[config.mk]
export PLATFORM = asap7
export DESIGN_NAME = mem_arbiter_flat
export DESIGN_NICKNAME = d
export VERILOG_FILES = /design/src/rtl/mem_arbiter_pkg.sv /design/src/rtl/mem_arbiter_if.sv /design/src/rtl/mem_arbiter_units.sv /design/src/rtl/mem_arbiter.sv /design/src/flat_wrapper.sv
export SDC_FILE = /design/constraint.sdc
export NUM_CORES = 1
export LEC_CHECK = 0
export BUFFER_PORTS_ARGS = -buffer_cell BUFx2_ASAP7_75t_R
export CAP_MARGIN = 20
export CELL_PAD_IN_SITES_DETAIL_PLACEMENT = 0
export CELL_PAD_IN_SITES_GLOBAL_PLACEMENT = 2
export CORE_UTILIZATION = 27
export CORNER = TC
export CTS_BUF_LIST = BUFx16f_ASAP7_75t_R
export CTS_CLUSTER_DIAMETER = 20
export DETAILED_ROUTE_END_ITERATION = 7
export PLACE_DENSITY_LB_ADDON = 0.1
export SYNTH_ARGS = -nofsm -noshare
export SYNTH_HDL_FRONTEND = slang
export SYNTH_SLANG_ARGS = --single-unit
[constraint.sdc]
# times in ps, capacitances in fF
create_clock -name clk -period 1650 [get_ports clk]
set_input_delay 165 -clock clk [delete_from_list [all_inputs] [get_ports clk]]
set_output_delay 165 -clock clk [all_outputs]
set_load 5 [all_outputs]
[src/rtl/mem_arbiter_pkg.sv]
// Shared types for the LC-3b physical-memory arbiter.
//   lc3b_word       16-bit address / counter word
//   lc3b_cacheline  128-bit cache line
//   arb_state_t     arbiter FSM state
//   arb_side_t      which cache owns (or last owned) the memory port
// sat_inc is the saturating increment used by all performance counters.
package mem_arbiter_pkg;

  typedef logic [15:0]  lc3b_word;
  typedef logic [127:0] lc3b_cacheline;

  typedef enum logic [1:0] {
    ARB_IDLE    = 2'd0,
    ARB_SERVE_I = 2'd1,
    ARB_SERVE_D = 2'd2
  } arb_state_t;

  typedef enum logic {
    ARB_I = 1'b0,
    ARB_D = 1'b1
  } arb_side_t;

  localparam lc3b_word SAT_MAX = 16'hFFFF;

  function automatic lc3b_word sat_inc(input lc3b_word value);
    return (value == SAT_MAX) ? value : value + 16'd1;
  endfunction

endpackage

[src/rtl/mem_arbiter_if.sv]
// Bundle of the three memory-side links of the arbiter: the I-cache port,
// the D-cache port and the physical-memory port.
//
// Handshake: a cache holds its read/write request level-high until it sees
// its *_pmem_resp pulse for exactly one cycle, and must drop the request in
// the cycle after that pulse. The physical memory sees pmem_read/pmem_write
// held high for the whole transaction and answers with a one-cycle pmem_resp.
// rdata on either cache port is only meaningful in the cycle its resp is high.
//
// Modports:
//   slave  - the arbiter's view (receives cache requests, drives memory)
//   master - the environment's view (caches + physical memory model)
interface mem_arbiter_if;
  import mem_arbiter_pkg::*;

  // I-cache side
  logic          i_pmem_read;
  lc3b_word      i_pmem_address;
  lc3b_cacheline i_pmem_rdata;
  logic          i_pmem_resp;

  // D-cache side
  logic          d_pmem_read;
  logic          d_pmem_write;
  lc3b_word      d_pmem_address;
  lc3b_cacheline d_pmem_wdata;
  lc3b_cacheline d_pmem_rdata;
  logic          d_pmem_resp;

  // Physical memory side
  logic          pmem_read;
  logic          pmem_write;
  lc3b_word      pmem_address;
  lc3b_cacheline pmem_wdata;
  lc3b_cacheline pmem_rdata;
  logic          pmem_resp;

  modport slave (
    input  i_pmem_read, i_pmem_address,
    output i_pmem_rdata, i_pmem_resp,
    input  d_pmem_read, d_pmem_write, d_pmem_address, d_pmem_wdata,
    output d_pmem_rdata, d_pmem_resp,
    output pmem_read, pmem_write, pmem_address, pmem_wdata,
    input  pmem_rdata, pmem_resp
  );

  modport master (
    output i_pmem_read, i_pmem_address,
    input  i_pmem_rdata, i_pmem_resp,
    output d_pmem_read, d_pmem_write, d_pmem_address, d_pmem_wdata,
    input  d_pmem_rdata, d_pmem_resp,
    input  pmem_read, pmem_write, pmem_address, pmem_wdata,
    output pmem_rdata, pmem_resp
  );

endinterface

[src/rtl/mem_arbiter_units.sv]
// Small storage building blocks used by mem_arbiter.
//
// register     - WIDTH-bit load-enable register with asynchronous clear.
//   clk, rst (async, active-high), load, d -> q
// sat_counter  - 16-bit counter that increments when inc is high and sticks
//                at 16'hFFFF; rst clears it asynchronously.
//   clk, rst (async, active-high), inc -> count

module register #(
  parameter int WIDTH = 16
) (
  input  logic             clk,
  input  logic             rst,
  input  logic             load,
  input  logic [WIDTH-1:0] d,
  output logic [WIDTH-1:0] q
);

  always_ff @(posedge clk or posedge rst) begin
    if (rst) begin
      q <= '0;
    end else if (load) begin
      q <= d;
    end
  end

endmodule

module sat_counter
  import mem_arbiter_pkg::*;
(
  input  logic     clk,
  input  logic     rst,
  input  logic     inc,
  output lc3b_word count
);

  always_ff @(posedge clk or posedge rst) begin
    if (rst) begin
      count <= '0;
    end else if (inc) begin
      count <= sat_inc(count);
    end
  end

endmodule

[src/rtl/mem_arbiter.sv]
// mem_arbiter: shares one physical-memory port between the LC-3b I-cache and
// D-cache, one cache-line transaction at a time.
//
// Ports:
//   clk            system clock, rising edge
//   reset          asynchronous, active-high
//   bus            mem_arbiter_if.slave (I-cache, D-cache and memory links)
//   grant_count_i  saturating count of grants to the I-cache
//   grant_count_d  saturating count of grants to the D-cache
//   wait_count     saturating count of cycles in which some request is
//                  pending while its side is not the one being served
//   state_dbg      current FSM state, for debug / checkers
//
// The winner's command is captured at the IDLE->SERVE edge, so requesters
// may change or drop their inputs mid-transaction without disturbing memory.
// On contention the side opposite last_grant wins; last_grant resets to I,
// so the first contention goes to D.
module mem_arbiter
  import mem_arbiter_pkg::*;
(
  input  logic               clk,
  input  logic               reset,
  mem_arbiter_if.slave       bus,
  output lc3b_word           grant_count_i,
  output lc3b_word           grant_count_d,
  output lc3b_word           wait_count,
  output arb_state_t         state_dbg
);

  arb_state_t    state;
  arb_side_t     last_grant;

  logic          i_req;
  logic          d_req;
  logic          grant_i;
  logic          grant_d;
  logic          grant_any;
  logic          wait_inc;

  lc3b_word      next_addr;
  lc3b_cacheline next_wdata;
  logic          next_rd;
  logic          next_wr;

  lc3b_word      cmd_addr;
  lc3b_cacheline cmd_wdata;
  logic          cmd_rd;
  logic          cmd_wr;

  logic          serving;

  // ---------------------------------------------------------------------------
  // Request decode and arbitration (only acts while IDLE)
  // ---------------------------------------------------------------------------
  assign i_req = bus.i_pmem_read;
  assign d_req = bus.d_pmem_read | bus.d_pmem_write;

  always_comb begin
    grant_i = 1'b0;
    grant_d = 1'b0;
    if (state == ARB_IDLE) begin
      if (i_req && d_req) begin
        grant_d = (last_grant == ARB_I);
        grant_i = (last_grant == ARB_D);
      end else begin
        grant_i = i_req;
        grant_d = d_req;
      end
    end
  end

  assign grant_any = grant_i | grant_d;

  // Command to capture. An I grant is always a plain line read. For D,
  // a simultaneous read+write is treated as a writeback.
  always_comb begin
    next_addr  = bus.i_pmem_address;
    next_wdata = '0;
    next_rd    = 1'b1;
    next_wr    = 1'b0;
    if (grant_d) begin
      next_addr  = bus.d_pmem_address;
      next_wdata = bus.d_pmem_wdata;
      next_rd    = bus.d_pmem_read & ~bus.d_pmem_write;
      next_wr    = bus.d_pmem_write;
    end
  end

  // ---------------------------------------------------------------------------
  // Command latches
  // ---------------------------------------------------------------------------
  register #(.WIDTH(16)) u_cmd_addr (
    .clk  (clk),
    .rst  (reset),
    .load (grant_any),
    .d    (next_addr),
    .q    (cmd_addr)
  );

  register #(.WIDTH(128)) u_cmd_wdata (
    .clk  (clk),
    .rst  (reset),
    .load (grant_any),
    .d    (next_wdata),
    .q    (cmd_wdata)
  );

  register #(.WIDTH(1)) u_cmd_rd (
    .clk  (clk),
    .rst  (reset),
    .load (grant_any),
    .d    (next_rd),
    .q    (cmd_rd)
  );

  register #(.WIDTH(1)) u_cmd_wr (
    .clk  (clk),
    .rst  (reset),
    .load (grant_any),
    .d    (next_wr),
    .q    (cmd_wr)
  );

  // ---------------------------------------------------------------------------
  // FSM
  // ---------------------------------------------------------------------------
  always_ff @(posedge clk or posedge reset) begin
    if (reset) begin
      state      <= ARB_IDLE;
      last_grant <= ARB_I;
    end else begin
      case (state)
        ARB_IDLE: begin
          if (grant_d) begin
            state      <= ARB_SERVE_D;
            last_grant <= ARB_D;
          end else if (grant_i) begin
            state      <= ARB_SERVE_I;
            last_grant <= ARB_I;
          end
        end
        ARB_SERVE_I,
        ARB_SERVE_D: begin
          if (bus.pmem_resp) begin
            state <= ARB_IDLE;
          end
        end
        default: state <= ARB_IDLE;
      endcase
    end
  end

  assign state_dbg = state;

  // ---------------------------------------------------------------------------
  // Memory command and response routing
  // ---------------------------------------------------------------------------
  // The latched op bits keep their value after a transaction ends, so the
  // strobes are gated by state; reset clears state asynchronously, which
  // withdraws the command in the same instant.
  assign serving = (state == ARB_SERVE_I) || (state == ARB_SERVE_D);

  assign bus.pmem_read    = serving & cmd_rd;
  assign bus.pmem_write   = serving & cmd_wr;
  assign bus.pmem_address = cmd_addr;
  assign bus.pmem_wdata   = cmd_wdata;

  assign bus.i_pmem_resp  = (state == ARB_SERVE_I) & bus.pmem_resp;
  assign bus.d_pmem_resp  = (state == ARB_SERVE_D) & bus.pmem_resp;

  // Data fans out unqualified; each cache samples it only on its resp.
  assign bus.i_pmem_rdata = bus.pmem_rdata;
  assign bus.d_pmem_rdata = bus.pmem_rdata;

  // ---------------------------------------------------------------------------
  // Performance counters
  // ---------------------------------------------------------------------------
  // A request is waiting whenever its side is not the one in service,
  // including the IDLE cycle in which it is being arbitrated.
  assign wait_inc = (i_req && (state != ARB_SERVE_I)) ||
                    (d_req && (state != ARB_SERVE_D));

  sat_counter u_grant_cnt_i (
    .clk   (clk),
    .rst   (reset),
    .inc   (grant_i),
    .count (grant_count_i)
  );

  sat_counter u_grant_cnt_d (
    .clk   (clk),
    .rst   (reset),
    .inc   (grant_d),
    .count (grant_count_d)
  );

  sat_counter u_wait_cnt (
    .clk   (clk),
    .rst   (reset),
    .inc   (wait_inc),
    .count (wait_count)
  );

endmodule
[src/flat_wrapper.sv]
// flat-port wrapper written by rule: the top's interface ports become plain ports
module mem_arbiter_flat import mem_arbiter_pkg::*;
  (clk, reset, grant_count_i, grant_count_d, wait_count, state_dbg, bus_i_pmem_read, bus_i_pmem_address, bus_i_pmem_rdata, bus_i_pmem_resp, bus_d_pmem_read, bus_d_pmem_write, bus_d_pmem_address, bus_d_pmem_wdata, bus_d_pmem_rdata, bus_d_pmem_resp, bus_pmem_read, bus_pmem_write, bus_pmem_address, bus_pmem_wdata, bus_pmem_rdata, bus_pmem_resp);
  mem_arbiter_if bus_i ();
  input  logic clk;
  input  logic reset;
  output lc3b_word grant_count_i;
  output lc3b_word grant_count_d;
  output lc3b_word wait_count;
  output arb_state_t state_dbg;
  input wire logic [$bits(bus_i.i_pmem_read)-1:0] bus_i_pmem_read;
  input wire logic [$bits(bus_i.i_pmem_address)-1:0] bus_i_pmem_address;
  output wire logic [$bits(bus_i.i_pmem_rdata)-1:0] bus_i_pmem_rdata;
  output wire logic [$bits(bus_i.i_pmem_resp)-1:0] bus_i_pmem_resp;
  input wire logic [$bits(bus_i.d_pmem_read)-1:0] bus_d_pmem_read;
  input wire logic [$bits(bus_i.d_pmem_write)-1:0] bus_d_pmem_write;
  input wire logic [$bits(bus_i.d_pmem_address)-1:0] bus_d_pmem_address;
  input wire logic [$bits(bus_i.d_pmem_wdata)-1:0] bus_d_pmem_wdata;
  output wire logic [$bits(bus_i.d_pmem_rdata)-1:0] bus_d_pmem_rdata;
  output wire logic [$bits(bus_i.d_pmem_resp)-1:0] bus_d_pmem_resp;
  output wire logic [$bits(bus_i.pmem_read)-1:0] bus_pmem_read;
  output wire logic [$bits(bus_i.pmem_write)-1:0] bus_pmem_write;
  output wire logic [$bits(bus_i.pmem_address)-1:0] bus_pmem_address;
  output wire logic [$bits(bus_i.pmem_wdata)-1:0] bus_pmem_wdata;
  input wire logic [$bits(bus_i.pmem_rdata)-1:0] bus_pmem_rdata;
  input wire logic [$bits(bus_i.pmem_resp)-1:0] bus_pmem_resp;
  assign bus_i.i_pmem_read = bus_i_pmem_read;
  assign bus_i.i_pmem_address = bus_i_pmem_address;
  assign bus_i_pmem_rdata = bus_i.i_pmem_rdata;
  assign bus_i_pmem_resp = bus_i.i_pmem_resp;
  assign bus_i.d_pmem_read = bus_d_pmem_read;
  assign bus_i.d_pmem_write = bus_d_pmem_write;
  assign bus_i.d_pmem_address = bus_d_pmem_address;
  assign bus_i.d_pmem_wdata = bus_d_pmem_wdata;
  assign bus_d_pmem_rdata = bus_i.d_pmem_rdata;
  assign bus_d_pmem_resp = bus_i.d_pmem_resp;
  assign bus_pmem_read = bus_i.pmem_read;
  assign bus_pmem_write = bus_i.pmem_write;
  assign bus_pmem_address = bus_i.pmem_address;
  assign bus_pmem_wdata = bus_i.pmem_wdata;
  assign bus_i.pmem_rdata = bus_pmem_rdata;
  assign bus_i.pmem_resp = bus_pmem_resp;
  mem_arbiter u_core (.clk(clk), .reset(reset), .bus(bus_i), .grant_count_i(grant_count_i), .grant_count_d(grant_count_d), .wait_count(wait_count), .state_dbg(state_dbg));
endmodule
[asap7_excerpts/config.mk]
# Some lines of asap7/config.mk
# The design's config.mk overrides what is set with ?=.
export DONT_USE_CELLS          = *x1p*_ASAP7* *xp*_ASAP7*
export DONT_USE_CELLS          += SDF* ICG*
export IO_PLACER_H             ?= M4
export IO_PLACER_V             ?= M5
export PLACE_DENSITY ?= 0.60
export MIN_ROUTING_LAYER       ?= M2
export MIN_CLK_ROUTING_LAYER   ?= M4
export MAX_ROUTING_LAYER       ?= M7
[asap7_excerpts/tech.lef]
# Some lines of asap7/lef/asap7_tech_1x_201209.lef
LAYER M1
  TYPE ROUTING ;
  DIRECTION VERTICAL ;
  PITCH 0.036 ;
  WIDTH 0.018 ;
END M1
LAYER M2
  TYPE ROUTING ;
  DIRECTION HORIZONTAL ;
  WIDTH 0.018 ;
  PITCH 0.045 0.036 ;
END M2
LAYER M3
  TYPE ROUTING ;
  DIRECTION VERTICAL ;
  PITCH 0.036 ;
  WIDTH 0.018 ;
END M3
LAYER M4
  TYPE ROUTING ;
  DIRECTION HORIZONTAL ;
  PITCH 0.048 ;
  WIDTH 0.024 ;
END M4
LAYER M5
  TYPE ROUTING ;
  DIRECTION VERTICAL ;
  PITCH 0.048 ;
  WIDTH 0.024 ;
END M5
LAYER M6
  TYPE ROUTING ;
  DIRECTION HORIZONTAL ;
  PITCH 0.064 ;
  WIDTH 0.032 ;
END M6
LAYER M7
  TYPE ROUTING ;
  DIRECTION VERTICAL ;
  PITCH 0.064 ;
  WIDTH 0.032 ;
  TYPE ROUTING ;
  DIRECTION VERTICAL ;
END M7
# Some lines of asap7/lef/asap7sc7p5t_28_R_1x_220121a.lef
SITE asap7sc7p5t
  CLASS CORE ;
  SIZE 0.054 BY 0.270 ;
END asap7sc7p5t
[asap7_excerpts/setRC.tcl]
# Some lines of asap7/setRC.tcl
# Resistance in kohm and capacitance in fF, per um of wire. Final timing uses extracted values instead.
set_layer_rc -layer M2 -resistance 4.62311E-02 -capacitance 1.84542E-01
set_layer_rc -layer M3 -resistance 3.63251E-02 -capacitance 1.53955E-01
set_layer_rc -layer M4 -resistance 2.03083E-02 -capacitance 1.89434E-01
set_layer_rc -layer M5 -resistance 1.93005E-02 -capacitance 1.71593E-01
set_layer_rc -layer M6 -resistance 1.18619E-02 -capacitance 1.76146E-01
set_layer_rc -layer M7 -resistance 1.25311E-02 -capacitance 1.47030E-01
set_wire_rc -signal -resistance 3.23151E-02 -capacitance 1.73323E-01
set_wire_rc -clock -resistance 5.13971E-02 -capacitance 1.44549E-01
[asap7_excerpts/cells.lib]
/* Parts of the Liberty data used for synthesis and timing (excerpt, values as in the source).
   Cells: for some kinds of gate, the type with the most total area after synthesis of run 1. Some
   cells of the worst setup path after layout of run 1 are included. Delay tables are given for some
   arcs of that path, cut to the rows and columns near its slews and loads. Where several tables fit
   an arc's edges, the slowest sets its delay; tables that set no delay on this path are left out.
   Units and nominal conditions, the same in each file, are given once. Everything else is left out.
   */
/* asap7/lib/NLDM/asap7sc7p5t_AO_RVT_TT_nldm_211120.lib.gz */
library (asap7sc7p5t_AO_RVT_TT_nldm_211120) {
  delay_model : table_lookup;
  capacitive_load_unit (1,ff);
  leakage_power_unit : "1pW";
  time_unit : "1ps";
  voltage_unit : "1V";
  nom_temperature : 25;
  nom_voltage : 0.7;
  operating_conditions (PVT_0P7V_25C) {
    process : 1;
    temperature : 25;
    voltage : 0.7;
  }
  lu_table_template (delay_template_7x7_x1) {
    variable_1 : input_net_transition;
    variable_2 : total_output_net_capacitance;
  }
  cell (AO21x1_ASAP7_75t_R) {
    area : 0.08748;
    pin (Y) {
      direction : output;
      function : "(A1 * A2) + (B)";
      timing () {
        related_pin : "B";
        timing_sense : positive_unate;
        timing_type : combinational;
        when : "(!A1 * A2)";
        cell_rise (delay_template_7x7_x1) {
          index_1 ("160, 320");
          index_2 ("0.72, 1.44, 2.88");
          values ( \
            "35.554, 38.9825, 44.9759", \
            "44.4972, 48.3504, 54.6345" \
          );
        }
      }
    }
    pin (A1) {
      direction : input;
      capacitance : 0.556025;
    }
    pin (A2) {
      direction : input;
      capacitance : 0.57002;
    }
    pin (B) {
      direction : input;
      capacitance : 0.570737;
    }
  }
  cell (AO22x1_ASAP7_75t_R) {
    area : 0.13122;
    leakage_power () {
      value : 109.675;
    }
    pin (Y) {
      direction : output;
      function : "(A1 * A2) + (B1 * B2)";
    }
    pin (A1) {
      direction : input;
      capacitance : 0.373286;
    }
    pin (A2) {
      direction : input;
      capacitance : 0.408576;
    }
    pin (B1) {
      direction : input;
      capacitance : 0.396932;
    }
    pin (B2) {
      direction : input;
      capacitance : 0.423442;
    }
  }
}
/* asap7/lib/NLDM/asap7sc7p5t_INVBUF_RVT_TT_nldm_220122.lib.gz */
library (asap7sc7p5t_INVBUF_RVT_TT_nldm_211120) {
  lu_table_template (delay_template_7x7_x1) {
    variable_1 : input_net_transition;
    variable_2 : total_output_net_capacitance;
  }
  cell (BUFx2_ASAP7_75t_R) {
    area : 0.0729;
    leakage_power () {
      value : 136.426;
    }
    pin (Y) {
      direction : output;
      function : "A";
      timing () {
        related_pin : "A";
        timing_sense : positive_unate;
        timing_type : combinational;
        cell_fall (delay_template_7x7_x1) {
          index_1 ("5, 10");
          index_2 ("1.44, 2.88, 5.76");
          values ( \
            "18.469, 21.5177, 26.7805", \
            "20.1543, 23.2247, 28.4881" \
          );
        }
      }
    }
    pin (A) {
      direction : input;
      capacitance : 0.534279;
    }
  }
  cell (BUFx3_ASAP7_75t_R) {
    area : 0.08748;
    pin (Y) {
      direction : output;
      function : "A";
      timing () {
        related_pin : "A";
        timing_sense : positive_unate;
        timing_type : combinational;
        cell_rise (delay_template_7x7_x1) {
          index_1 ("160, 320");
          index_2 ("46.08, 92.16");
          values ( \
            "103.187, 164.469", \
            "115.86, 176.886" \
          );
        }
      }
    }
    pin (A) {
      direction : input;
      capacitance : 0.62959;
    }
  }
  cell (INVx1_ASAP7_75t_R) {
    area : 0.04374;
    pin (Y) {
      direction : output;
      function : "!A";
      timing () {
        related_pin : "A";
        timing_sense : negative_unate;
        timing_type : combinational;
        cell_rise (delay_template_7x7_x1) {
          index_1 ("10, 20, 40");
          index_2 ("1.44, 2.88");
          values ( \
            "11.6159, 17.3129", \
            "15.2686, 21.1646", \
            "20.6986, 28.2361" \
          );
        }
      }
    }
    pin (A) {
      direction : input;
      capacitance : 0.619928;
    }
  }
}
/* asap7/lib/NLDM/asap7sc7p5t_OA_RVT_TT_nldm_211120.lib.gz */
library (asap7sc7p5t_OA_RVT_TT_nldm_211120) {
  lu_table_template (delay_template_7x7_x1) {
    variable_1 : input_net_transition;
    variable_2 : total_output_net_capacitance;
  }
  cell (OA211x2_ASAP7_75t_R) {
    area : 0.11664;
    pin (Y) {
      direction : output;
      function : "(A1 * B * C) + (A2 * B * C)";
      timing () {
        related_pin : "A2";
        timing_sense : positive_unate;
        timing_type : combinational;
        cell_rise (delay_template_7x7_x1) {
          index_1 ("10, 20, 40, 80");
          index_2 ("23.04, 46.08");
          values ( \
            "73.312, 118.939", \
            "76.3967, 122.02", \
            "81.9002, 127.527", \
            "90.2958, 135.911" \
          );
        }
      }
    }
    pin (A1) {
      direction : input;
      capacitance : 0.488092;
    }
    pin (A2) {
      direction : input;
      capacitance : 0.516908;
    }
    pin (B) {
      direction : input;
      capacitance : 0.393812;
    }
    pin (C) {
      direction : input;
      capacitance : 0.404454;
    }
  }
  cell (OA22x2_ASAP7_75t_R) {
    area : 0.1458;
    pin (Y) {
      direction : output;
      function : "(A1 * B1) + (A1 * B2) + (A2 * B1) + (A2 * B2)";
      timing () {
        related_pin : "B2";
        timing_sense : positive_unate;
        timing_type : combinational;
        when : "(A1 * !A2 * !B1)";
        cell_rise (delay_template_7x7_x1) {
          index_1 ("5, 10, 20");
          index_2 ("1.44, 2.88");
          values ( \
            "21.915, 25.6128", \
            "23.1353, 26.8244", \
            "25.4829, 29.1551" \
          );
        }
      }
    }
    pin (A1) {
      direction : input;
      capacitance : 0.547235;
    }
    pin (A2) {
      direction : input;
      capacitance : 0.585863;
    }
    pin (B1) {
      direction : input;
      capacitance : 0.500152;
    }
    pin (B2) {
      direction : input;
      capacitance : 0.554659;
    }
  }
}
/* asap7/lib/NLDM/asap7sc7p5t_SEQ_RVT_TT_nldm_220123.lib */
library (asap7sc7p5t_SEQ_RVT_TT_nldm_220123) {
  cell (DFFASRHQNx1_ASAP7_75t_R) {
    area : 0.37908;
    leakage_power () {
      value : 288.555;
    }
    pin (QN) {
      direction : output;
      function : "IQN";
    }
    pin (CLK) {
      direction : input;
      capacitance : 0.462899;
    }
    pin (D) {
      direction : input;
      capacitance : 0.561679;
    }
    pin (RESETN) {
      direction : input;
      capacitance : 0.73979;
    }
    pin (SETN) {
      direction : input;
      capacitance : 1.07945;
    }
    ff (IQN,IQNN) {
      clear : "!SETN";
      clocked_on : "CLK";
      next_state : "!D";
      preset : "!RESETN";
    }
  }
}
* Use of the excerpt's cells after synthesis of run 1
** Cells by type
- DFFASRHQNx1 :: number 197, area of all instances 74.679 um^2
- BUFx2 :: number 292, area of all instances 21.287 um^2
- AO22x1 :: number 128, area of all instances 16.796 um^2
- INVx1 :: number 202, area of all instances 8.835 um^2
- OA22x2 :: number 16, area of all instances 2.333 um^2
- AO21x1 :: number 19, area of all instances 1.662 um^2
- BUFx3 :: number 3, area of all instances 0.262 um^2
- OA211x2 :: number 2, area of all instances 0.233 um^2
- types not in the excerpt (21) :: number 164, area of all instances 18.444 um^2
- total :: number 1023, area of all instances 144.532 um^2

* Worst setup path after layout of run 1, arc by arc
With extracted wires. A load is pins plus wire; the timer also models wire resistance, so a delay can differ from the table's value at that load.
** Launch
- Kind :: in2reg
- Arrival at the input port :: 165.0 ps
** Arcs
- BUFx2 :: pins A -> Y, edges fall -> fall, wire delay to the input 0.1 ps, slew at the input 0.2 ps, output load 4.23 fF, arc delay 22.1 ps
- INVx1 :: pins A -> Y, edges fall -> rise, wire delay to the input 0.5 ps, slew at the input 19.8 ps, output load 1.93 fF, arc delay 17.1 ps
- OA211x2 :: pins A2 -> Y, edges rise -> rise, wire delay to the input 0.1 ps, slew at the input 21.8 ps, output load 38.52 fF, arc delay 99.1 ps
- BUFx3 :: pins A -> Y, edges rise -> rise, wire delay to the input 23.0 ps, slew at the input 200.8 ps, output load 57.36 fF, arc delay 112.7 ps
- AO21x1 :: pins B -> Y, edges rise -> rise, wire delay to the input 22.9 ps, slew at the input 199.9 ps, output load 0.69 fF, arc delay 37.6 ps
- OA22x2 :: pins B2 -> Y, edges rise -> rise, wire delay to the input 0.1 ps, slew at the input 13.7 ps, output load 0.65 fF, arc delay 22.0 ps
** End of the path
- Data arrival time :: 522.2 ps
- Required time :: 1689.6 ps
- Path slack :: 1167.4 ps

==> results.sh, run 1 <==
export IMPL_finalSetupViolCount=0
export IMPL_totalPowerFinal_w=0.000730
export IMPL_worst_path_max_delay_cell="BUFx3"
export IMPL_p_switching_w=0.000313
export IMPL_holdCritPathClass="flip-flop to flip-flop"
export IMPL_min_period_over_period=0.292
export IMPL_gp_congestion=0.557
export IMPL_max_freq_mhz=2070
export IMPL_critical_path_top_delay_family="compound AO/OA/AOI/OAI gates"
export IMPL_wl_m2_mm=1.51
export IMPL_final_min_clock_period_ps=483
export IMPL_cp_cell_sequence="BUFx2, INVx1, OA211x2, BUFx3, AO21x1, OA22x2"
export IMPL_dieArea_um2=632
export IMPL_antenna_left=0
export IMPL_yosysSeqAreaShare=0.517
export IMPL_synthesis_area_um2=145
export IMPL_fin_skew_ps=6.94
export IMPL_vias=9845
export IMPL_yosys_area_top_type_share=0.517
export IMPL_nets=1604
export IMPL_p_int_w=0.000417
export IMPL_path_buf_inv=3
export IMPL_tns_ps=0
export IMPL_synthTopCellsByArea="DFFASRHQNx1, BUFx2, AO22x1"
export IMPL_route_m4_wl_um=558
export IMPL_dieHeight_um=25.1
export IMPL_combPwrFrac=0.489
export IMPL_power_frac_clock=0.184
export IMPL_slew_limit_headroom=0.313
export IMPL_arrival_ps=522
export IMPL_rsz0062_at_grt="false"
export IMPL_grt_first_pass_wirelength_mm=5.93
export IMPL_cts_root_buf="BUFx16f"
export IMPL_cp_start_kind="input pin"
export IMPL_gr_usage_all_layers=0.0783
export IMPL_synth_ff_type="DFFASRHQNx1"
export IMPL_p_leak_nw=106
export IMPL_synthCells=1023
export IMPL_rows=85
export IMPL_cts_buffer_depth=2
export IMPL_clk_latency_ps=65
export IMPL_n_antenna_cell=0
export IMPL_cts_resized=0
export IMPL_routed_top_layer="M7"
export IMPL_synth_seq_cells=197
export IMPL_place_area_um2=163
export IMPL_grt_overflow_total=0
export IMPL_pre_cts_ws_ps=1124
export IMPL_power_density_mw_per_mm2=4290
export IMPL_wl_per_cell_um=2.79
export IMPL_numCtsBuffers=17
export IMPL_wirelength_mm=4.16
export IMPL_switching_share=0.429
export IMPL_synthToLayoutAreaGrowth_pct=17.9
export IMPL_cts_sinks=197
export IMPL_design_area_um2=170
export IMPL_hold_violations=0
export IMPL_tightest_slew_ps=220
export IMPL_coreArea_um2=529
export IMPL_seqPwrFrac=0.327
export IMPL_yosysTopAreaCell="DFFASRHQNx1"
export IMPL_crit_path_end_kind="flip-flop"
export IMPL_yosysMostFrequentCell="BUFx2"
export IMPL_vdd_drop_max_v=0.00116
export IMPL_syn_avg_cell_area_um2=0.141
export IMPL_m3_length_mm=1.52
export IMPL_cts_hold_buffers=0
export IMPL_die_x_um=25.1
export IMPL_postCtsSetupBuffers=0
export IMPL_ys_types=29
export IMPL_async_flop_share=1.00
export IMPL_drive_gt1_frac=0.362
export IMPL_crit_fanout=92
export IMPL_start_util=0.273
export IMPL_worstPathRequired_ps=1690
export IMPL_path_clk_slew_ps=15
export IMPL_cts_tree="built"
export IMPL_hpwl_mm=3.10
export IMPL_htreeDepth=4
export IMPL_status="finished clean"
export IMPL_grt_max_degree=96
export IMPL_yosys_warnings=1
export IMPL_drc=0
export IMPL_via_per_inst=6.59
export IMPL_grt_pass1_vias=9229
export IMPL_io_pins=748
export IMPL_netlist_top_cells_count="BUFx2, INVx1, DFFASRHQNx1, AO22x1, XNOR2x2"
export IMPL_crit_type="input pin to flip-flop"
export IMPL_first_pass_iters=3
export IMPL_fillers=2591
export IMPL_final_max_slew_viol_count=0
export IMPL_drv_cap=0
export IMPL_port_buffer_count=363
export IMPL_critical_path_max_stage_delay_ps=113
export IMPL_setup_slack_ps=1167
export IMPL_initialDrtViolationCount=201
==> registers in the layout (all words and copies together) (netlist names) <==
name / cells
u_core.u_grant_cnt_d.count: 16
u_core.state_dbg: 2
u_core.u_cmd_wdata.q: 128
u_core.u_cmd_rd.q: 1
u_core.u_grant_cnt_i.count: 16
u_core.u_cmd_addr.q: 16
u_core.u_cmd_wr.q: 1
u_core.u_wait_cnt.count: 16
u_core.last_grant: 1
==> layer usage <==
layer	vias up	track usage
M1	3390	-
M2	5218	0.159
M3	598	0.117
M4	521	0.0552
M5	116	0.0578
M6	2	0.0141
M7	-	0.000351
==> worst paths after layout <==
kind | cells after the start | slack (ps) | from | to
setup / recovery | 6 | 1167 | bus_i_pmem_read | u_core.u_cmd_addr.q[10]
hold / removal | 1 | 61 | u_core.u_grant_cnt_d.count[15] | u_core.u_grant_cnt_d.count[15]
setup reg to reg | 5 | 1188 | u_core.state_dbg[0] | u_core.u_cmd_addr.q[10]
min in group asynchronous | 2 | 138 | reset | u_core.u_cmd_wdata.q[63]
hold reg to reg | 1 | 61 | u_core.u_grant_cnt_d.count[15] | u_core.u_grant_cnt_d.count[15]
max in group asynchronous | 3 | 1341 | reset | u_core.u_cmd_wdata.q[102]
==> cell usage in the layout, fill, tap and decap left out, drive strengths merged, types with 3 or more instances in the layout <==
cell type  synthesis  routed
AND2              21      21
AND3              11      11
AO22             128     128
NAND2              7       7
BUF              295     384
XNOR2             33      33
OR5                5       5
NOR3               3       3
TIEHI              1     197
OR4               21      21
OA22              16      16
OAI21              7       7
INV              202     215
OR2                4       4
OR3               14      14
OA21               5       5
AO21              19      19
DFFASRHQN        197     197
AND4               5       5
NOR2              13      13
AOI21              9       9
==> power by group through the flow <==
| stage | Combinational, W | Clock [W] | Sequential (W) |
|---|---|---|---|
| 2_1_floorplan | 0.000298 | 0 | 0.000237 |
| 3_3_place_gp | 0.000363 | 0 | 0.000242 |
| 3_5_place_dp | 0.000362 | 0 | 0.000242 |
| 4_1_cts | 0.000364 | 0.000138 | 0.000239 |
| 5_1_grt | 0.000377 | 0.000142 | 0.000242 |
| 6_report | 0.000357 | 0.000134 | 0.000239 |
==> layout make-up <==
cell class                 instances  area [µm²]  share of cell area
multi-input combinational        328        39.4               0.232
tap                              170        4.96              0.0291
sequential                       197        74.7               0.438
inverter                         202        8.88              0.0521
clock inverter                    15        1.52             0.00890
tie                              197        8.62              0.0506
clock buffer                      17        5.45              0.0320
timing repair buffer             367        26.8               0.157
==> per-stage QoR <==
| step | hold slack [ps] | instances | util |
|---|---|---|---|
| after floorplan | 56.6 | 1219 | - |
| after global placement | 61.8 | 1461 | 0.309 |
| after detailed placement | 61.0 | 1461 | 0.309 |
| after CTS | 61.9 | 1493 | 0.322 |
| after global routing | 62.9 | 1493 | 0.322 |
| final | 60.7 | 1493 | 0.322 |
==> kinds of logic after synthesis <==
logic type	after synthesis	share of synthesized area
buffers and inverters	497	0.210
DFF	197	0.517
AOI/OAI and AO/OA	188	0.165
and+or+nand+nor	107	0.0710
xor gates and xnor gates	33	0.0370
other	1	0.000303
Power figures use the tool's default switching activity.
==> inputs of run 2 (changes only) <==
--- a/config.mk
+++ b/config.mk
@@ -5,6 +5,7 @@
 export SDC_FILE = /design/constraint.sdc
 export NUM_CORES = 1
 export LEC_CHECK = 0
+export ABC_AREA = 1
 export BUFFER_PORTS_ARGS = -buffer_cell BUFx2_ASAP7_75t_R
 export CAP_MARGIN = 20
 export CELL_PAD_IN_SITES_DETAIL_PLACEMENT = 0
==> constraint.sdc (replaced) <==
# times in ps, capacitances in fF
create_clock -name clk -period 496 [get_ports clk]
set_input_delay 49.6 -clock clk [delete_from_list [all_inputs] [get_ports clk]]
set_output_delay 49.6 -clock clk [all_outputs]
set_load 5 [all_outputs]
==> run 2 against run 1 <==
  * Sequential power grew to 3.2 times the previous value
  * Clock-buffer cell count is the same
  * Critical path depth grew 1
  * Non-clock buffer count grew 15
  * Cell count grew 10%
  * Register-to-register slack lost 1100 ps
  * Core utilization shrank 0.37 points
  * Synthesized cell count grew 13%
  * Setup slack lost 1100 ps
  * Sequential share of layout area shrank 3.6 points
  * Largest power group unchanged
==> results.sh, run 2 <==
export IMPL_tightest_slew_ps=208
export IMPL_synth_comb_area_leader="buffers and inverters"
export IMPL_grt_pass1_vias=9846
export IMPL_cp_start_kind="flip-flop"
export IMPL_yosysMostFrequentCell="BUFx2"
export IMPL_synth_ff_type="DFFASRHQNx1"
export IMPL_yosysTopAreaCell="DFFASRHQNx1"
export IMPL_regArea_um2=74.7
export IMPL_gr_usage_all_layers=0.0783
export IMPL_async_flop_share=1.00
export IMPL_p_leak_nw=123
export IMPL_worst_path_max_delay_cell="DFFASRHQNx1"
export IMPL_synthAdderAreaFrac=0
export IMPL_htreeDepth=4
export IMPL_wirelength_mm=4.54
export IMPL_final_max_slew_viol_count=0
export IMPL_timing_rr_end="u_core.u_cmd_wdata.q[62]"
export IMPL_slew_limit_headroom=0.350
export IMPL_die_x_um=26.3
export IMPL_synthSimpleGateAreaFrac=0.118
export IMPL_synthesis_area_um2=159
export IMPL_grt_max_degree=82
export IMPL_critical_path_max_stage_delay_ps=79
export IMPL_ys_types=31
export IMPL_grt_overflow_total=0
export IMPL_worstReg2RegStart="u_core.state_dbg[0]"
export IMPL_reg2reg_slack_ps=103
export IMPL_first_pass_iters=4
export IMPL_hold_violations=0
export IMPL_rsz0062_at_grt="false"
export IMPL_fillers=2881
export IMPL_fin_util=0.318
export IMPL_cts_tree="built"
export IMPL_dieHeight_um=26.3
export IMPL_tns_ps=0
export IMPL_synthToLayoutAreaGrowth_pct=16.5
export IMPL_design_area_um2=185
export IMPL_path_clk_slew_ps=14
export IMPL_p_int_w=0.00140
export IMPL_yosysSeqAreaShare=0.469
export IMPL_min_period_over_period=0.792
export IMPL_max_freq_mhz=2550
export IMPL_worstPathRequired_ps=537
export IMPL_path_buf_inv=2
export IMPL_clk_latency_ps=65
export IMPL_gp_congestion=0.549
export IMPL_totalPowerFinal_w=0.00253
export IMPL_cp_endpoint="u_core.u_cmd_wdata.q[62]"
export IMPL_cts_buffer_depth=2
export IMPL_place_area_um2=178
export IMPL_ff2ff_path_depth=7
export IMPL_arrival_ps=434
export IMPL_final_common_cell="BUFx2"
export IMPL_setup_slack_ps=103
export IMPL_vias=10700
export IMPL_seqPwrFrac=0.305
export IMPL_synth_xor_area_share=0.0222
export IMPL_multi_input_area_um2=52.1
export IMPL_cp_cell_sequence="AND2x4, INVx2, NOR2x2, NAND2x2, AND2x4, BUFx6f, AO22x2"
export IMPL_cp_num_cells=7
export IMPL_status="finished clean"
export IMPL_n_antenna_cell=0
export IMPL_synth_seq_cells=197
export IMPL_switching_share=0.447
export IMPL_cts_resized=0
export IMPL_synthCells=1157
export IMPL_power_density_mw_per_mm2=13600
export IMPL_port_buffer_count=363
export IMPL_vdd_drop_max_v=0.00360
export IMPL_crit_type="flip-flop to flip-flop"
export IMPL_combPwrFrac=0.518
export IMPL_numCtsBuffers=17
export IMPL_fin_skew_ps=8.66
export IMPL_via_per_inst=6.53
export IMPL_rows=89
export IMPL_drive_gt1_frac=0.395
export IMPL_grt_first_pass_wirelength_mm=6.49
export IMPL_final_min_clock_period_ps=393
export IMPL_p_switching_w=0.00113
export IMPL_power_frac_clock=0.177
export IMPL_pre_cts_ws_ps=118
export IMPL_synth_compound_gate_area_share=0.187
export IMPL_drv_cap=0
export IMPL_drc=0
export IMPL_cp_startpoint="u_core.state_dbg[0]"
export IMPL_syn_avg_cell_area_um2=0.138
export IMPL_hpwl_mm=3.46
export IMPL_antenna_left=0
export IMPL_crit_path_end_kind="flip-flop"
export IMPL_netlist_top_cells_count="BUFx2, INVx1, DFFASRHQNx1, AO22x2"
export IMPL_start_util=0.273
export IMPL_finalSetupViolCount=0
export IMPL_wl_per_cell_um=2.76
export IMPL_nets=1749
export IMPL_initialDrtViolationCount=218
export IMPL_crit_fanout=50
export IMPL_cts_sinks=197
export IMPL_top_register="u_core.u_cmd_wdata.q"
export IMPL_coreArea_um2=583
export IMPL_crit_top_cell="AND2x4"
export IMPL_largest_reg_flops=128
export IMPL_synthTopCellsByArea="DFFASRHQNx1, BUFx2, AO22x2"
export IMPL_critical_path_top_delay_family="simple AND/OR/NAND/NOR gates"
export IMPL_dieArea_um2=690
export IMPL_holdCritPathClass="input pin to flip-flop"
export IMPL_yosys_area_top_type_share=0.469
export IMPL_yosys_warnings=1
export IMPL_cts_root_buf="BUFx16f"
export IMPL_layout_common_cells="BUFx2, INVx1, DFFASRHQNx1, TIEHIx1, AO22x2"
export IMPL_io_pins=748
==> run 2: changes by cell type in the layout (fill, tap and decap cells not counted), sizes merged, moves of 15 or more <==
cell / previous run / this run
OR4: 21 / 1
XOR2: 0 / 22
AOI21: 9 / 31
OA22: 16 / 0
XNOR2: 33 / 0
NOR2: 13 / 64
OAI21: 7 / 41
BUF: 384 / 399
NAND2: 7 / 64
==> run 2: power by group through the flow <==
stage / clock network (W) / registers (W) / logic, W
after floorplan: 0 / 0.000771 / 0.00111
after global placement: 0 / 0.000781 / 0.00132
after detailed placement: 0 / 0.000780 / 0.00133
after CTS: 0.000458 / 0.000772 / 0.00133
after global routing: 0.000473 / 0.000782 / 0.00138
final: 0.000446 / 0.000771 / 0.00131
==> run 2: kinds of logic after synthesis <==
logic type                count (synthesis)
AOI/OAI and AO/OA                       229
and+or+nand+nor                         193
other                                     1
buffers and inverters                   515
DFF                                     197
xor gates and xnor gates                 22
==> run 2: worst min-delay path by stage <==
stage | start | endpoint | slack, ps | cells past startpoint
finish | bus_d_pmem_wdata[100] | u_core.u_cmd_wdata.q[100] | 7 | 2
detailed placement | u_core.u_cmd_rd.q | u_core.u_cmd_rd.q | 61 | 1
floorplan | bus_d_pmem_address[10] | u_core.u_cmd_addr.q[10] | 57 | 2
global placement | u_core.u_cmd_rd.q | u_core.u_cmd_rd.q | 61 | 1
global route | bus_d_pmem_wdata[98] | u_core.u_cmd_wdata.q[98] | 2 | 2
CTS | bus_d_pmem_wdata[81] | u_core.u_cmd_wdata.q[81] | 0.03 | 2
==> run 2: layout make-up <==
cell class / instances / area share
tap: 178 / 0.0280
sequential: 197 / 0.403
multi-input combinational: 444 / 0.281
clock inverter: 12 / 0.00668
timing repair buffer: 382 / 0.154
clock buffer: 17 / 0.0294
tie: 197 / 0.0465
inverter: 216 / 0.0520
==> run 2: repair_timing <==
| action | in CTS | in global routing |
|---|---|---|
| setup buffers | 0 | 0 |
| endpoints found under the hold margin | 4 | 0 |
| hold buffers | 4 | 0 |
==> run 2: metrics by stage <==
step / hold slack, ps / cells
after floorplan: 57.3 / 1353
after global placement: 60.8 / 1608
after detailed placement: 60.9 / 1610
after CTS: 0.0287 / 1643
after global routing: 1.70 / 1643
final: 7.44 / 1643
==> run 2: metal layers <==
layer  share of wire  routed length (µm)  GRT usage  vias up
M1                 -                   -          -     3774
M2              0.39                1780      0.172     5647
M3              0.36                1650      0.118      678
M4              0.15                 678     0.0622      446
M5             0.069                 313     0.0312      184
M6             0.025                 113     0.0193        8
M7                 0                   0          0        -
==> inputs of run 3 (changes only) <==
==> constraint.sdc (replaced) <==
# times in ps, capacitances in fF
create_clock -name clk -period 390 [get_ports clk]
set_input_delay 39 -clock clk [delete_from_list [all_inputs] [get_ports clk]]
set_output_delay 39 -clock clk [all_outputs]
set_load 5 [all_outputs]
==> run 3 against run 2 <==
  * Clock skew fell by 0.74 ps
  * Largest cell class unchanged
  * Worst hold slack better by 0.22 ps
  * Combinational power rose by 28%
  * Global-route usage up 0.13 points
  * Via count increased by 6.3%
  * Register-to-register slack worse by 62 ps
  * First-iteration DRC count increased by 15%
==> results.sh, run 3 (same netlist as run 2, synthesis figures left out) <==
export IMPL_numCtsBuffers=17
export IMPL_synthToLayoutAreaGrowth_pct=24.1
export IMPL_cp_start_kind="flip-flop"
export IMPL_power_frac_clock=0.186
export IMPL_drv_cap=0
export IMPL_hold_violations=0
export IMPL_cts_buffer_depth=2
export IMPL_p_leak_nw=134
export IMPL_arrival_ps=391
export IMPL_drive_gt1_frac=0.450
export IMPL_min_period_over_period=0.894
export IMPL_die_x_um=26.3
export IMPL_max_freq_mhz=2870
export IMPL_grt_first_pass_wirelength_mm=6.71
export IMPL_crit_path_end_kind="flip-flop"
export IMPL_cts_root_buf="BUFx16f"
export IMPL_power_density_mw_per_mm2=16600
export IMPL_wl_per_cell_um=2.57
export IMPL_first_pass_iters=3
export IMPL_drc=0
export IMPL_switching_share=0.449
export IMPL_gp_congestion=0.544
export IMPL_n_antenna_cell=0
export IMPL_dieHeight_um=26.3
export IMPL_dp_cells=1612
export IMPL_rows=89
export IMPL_status="finished clean"
export IMPL_final_min_clock_period_ps=349
export IMPL_largest_reg_flops=128
export IMPL_clk_latency_ps=65
export IMPL_cts_sinks=197
export IMPL_path_clk_slew_ps=16
export IMPL_fin_util=0.339
export IMPL_slew_limit_headroom=0.294
export IMPL_p_int_w=0.00180
export IMPL_fillers=2973
export IMPL_dieArea_um2=690
export IMPL_regArea_um2=74.7
export IMPL_wirelength_mm=4.59
export IMPL_grt_max_degree=78
export IMPL_seqPwrFrac=0.300
export IMPL_hpwl_mm=3.49
export IMPL_holdCritPathClass="input pin to asynchronous set/reset pin"
export IMPL_p_switching_w=0.00147
export IMPL_hold_slack_ps=7.66
export IMPL_layout_common_cells="BUFx2, INVx1, DFFASRHQNx1, TIEHIx1, AO22x2"
export IMPL_tightest_slew_ps=226
export IMPL_worstPathRequired_ps=432
export IMPL_antenna_left=0
export IMPL_tns_ps=0
export IMPL_vias=11400
export IMPL_top_register="u_core.u_cmd_wdata.q"
export IMPL_final_cells=1789
export IMPL_crit_type="flip-flop to flip-flop"
export IMPL_gr_usage_all_layers=0.0796
export IMPL_crit_fanout=59
export IMPL_start_util=0.273
export IMPL_cts_tree="built"
export IMPL_grt_overflow_total=0
export IMPL_nets=1892
export IMPL_fin_skew_ps=7.92
export IMPL_vdd_drop_max_v=0.00424
export IMPL_place_area_um2=179
export IMPL_grt_pass1_vias=10500
export IMPL_finalSetupViolCount=0
export IMPL_final_common_cell="BUFx2"
export IMPL_io_pins=748
export IMPL_port_buffer_count=363
export IMPL_design_area_um2=197
export IMPL_combPwrFrac=0.514
export IMPL_via_per_inst=6.38
export IMPL_initialDrtViolationCount=251
export IMPL_htreeDepth=4
export IMPL_multi_input_area_um2=52.1
export IMPL_rsz0062_at_grt="false"
export IMPL_coreArea_um2=583
export IMPL_final_max_slew_viol_count=0
==> run 3: cell count changes in the layout (fill, tap and decap cells not counted), moves of 2 or more <==
cell       delta
CKINVDCx8     +2
BUFx6f        -5
BUFx2       +141
BUFx3         +5
BUFx10        +2
INVx6         +2
==> run 3: stage by stage <==
step / total power [W] / setup WS (ps)
after global routing: 0.00341 / 28.1
after CTS: 0.00332 / 48.4
after floorplan: 0.00240 / 89.6
after detailed placement: 0.00268 / 52.8
final: 0.00328 / 41.3
after global placement: 0.00268 / 55.7
==> run 3: repair_timing <==
item | 4_1_cts | 5_1_grt
setup buffers | 0 | 0
resized for setup | 0 | 0
endpoints found under the setup margin | 0 | 0
hold endpoints to repair | 158 | 0
hold buffers | 145 | 0
==> run 3: worst paths after layout <==
| kind | from | endpoint | slack (ps) | cells after the start |
|---|---|---|---|---|
| max in group asynchronous | reset | u_core.u_cmd_wdata.q[23] | 215 | 4 |
| min in group clk | bus_d_pmem_wdata[58] | u_core.u_cmd_wdata.q[58] | 10 | 3 |
| setup / recovery | u_core.state_dbg[0] | u_core.u_cmd_wdata.q[40] | 41 | 7 |
| hold / removal | reset | u_core.u_cmd_wdata.q[54] | 8 | 3 |
| hold reg to reg | u_core.u_cmd_rd.q | u_core.u_cmd_rd.q | 63 | 1 |
| setup reg to reg | u_core.state_dbg[0] | u_core.u_cmd_wdata.q[40] | 41 | 7 |
==> run 3: area by class of cell <==
| type | instances | area share |
|---|---|---|
| clock buffers | 17 | 0.0276 |
| clock inverters | 15 | 0.0143 |
| inverters | 216 | 0.0488 |
| multi-input cells | 444 | 0.264 |
| flip-flops and latches | 197 | 0.378 |
| well taps | 178 | 0.0263 |
| tie cells | 197 | 0.0437 |
| repair buffers | 525 | 0.197 |
==> run 3: layer usage <==
| layer | wire [µm] | share of wire | global-route usage |
|---|---|---|---|
| M7 | 1 | 0.00022 | 0 |
| M6 | 113 | 0.025 | 0.0193 |
| M5 | 293 | 0.064 | 0.0298 |
| M4 | 592 | 0.13 | 0.0535 |
| M3 | 1760 | 0.38 | 0.125 |
| M2 | 1830 | 0.40 | 0.179 |
==> run 3: power by group through the flow <==
stage               clock network, W  registers, W  logic [W]
floorplan                          0      0.000981    0.00142
global placement                   0      0.000995    0.00168
detailed placement                 0      0.000993    0.00168
CTS                         0.000624      0.000984    0.00171
global route                0.000644      0.000996    0.00177
finish                      0.000609      0.000982    0.00168
==> run 3: critical path: stages (launching register included) <==
cell         delay [ps]
DFFASRHQNx1          77
AND2x4               30
INVx2                 9
NOR2x2               12
NAND2x2              20
INVx3                48
BUFx10               54
AO22x2               40
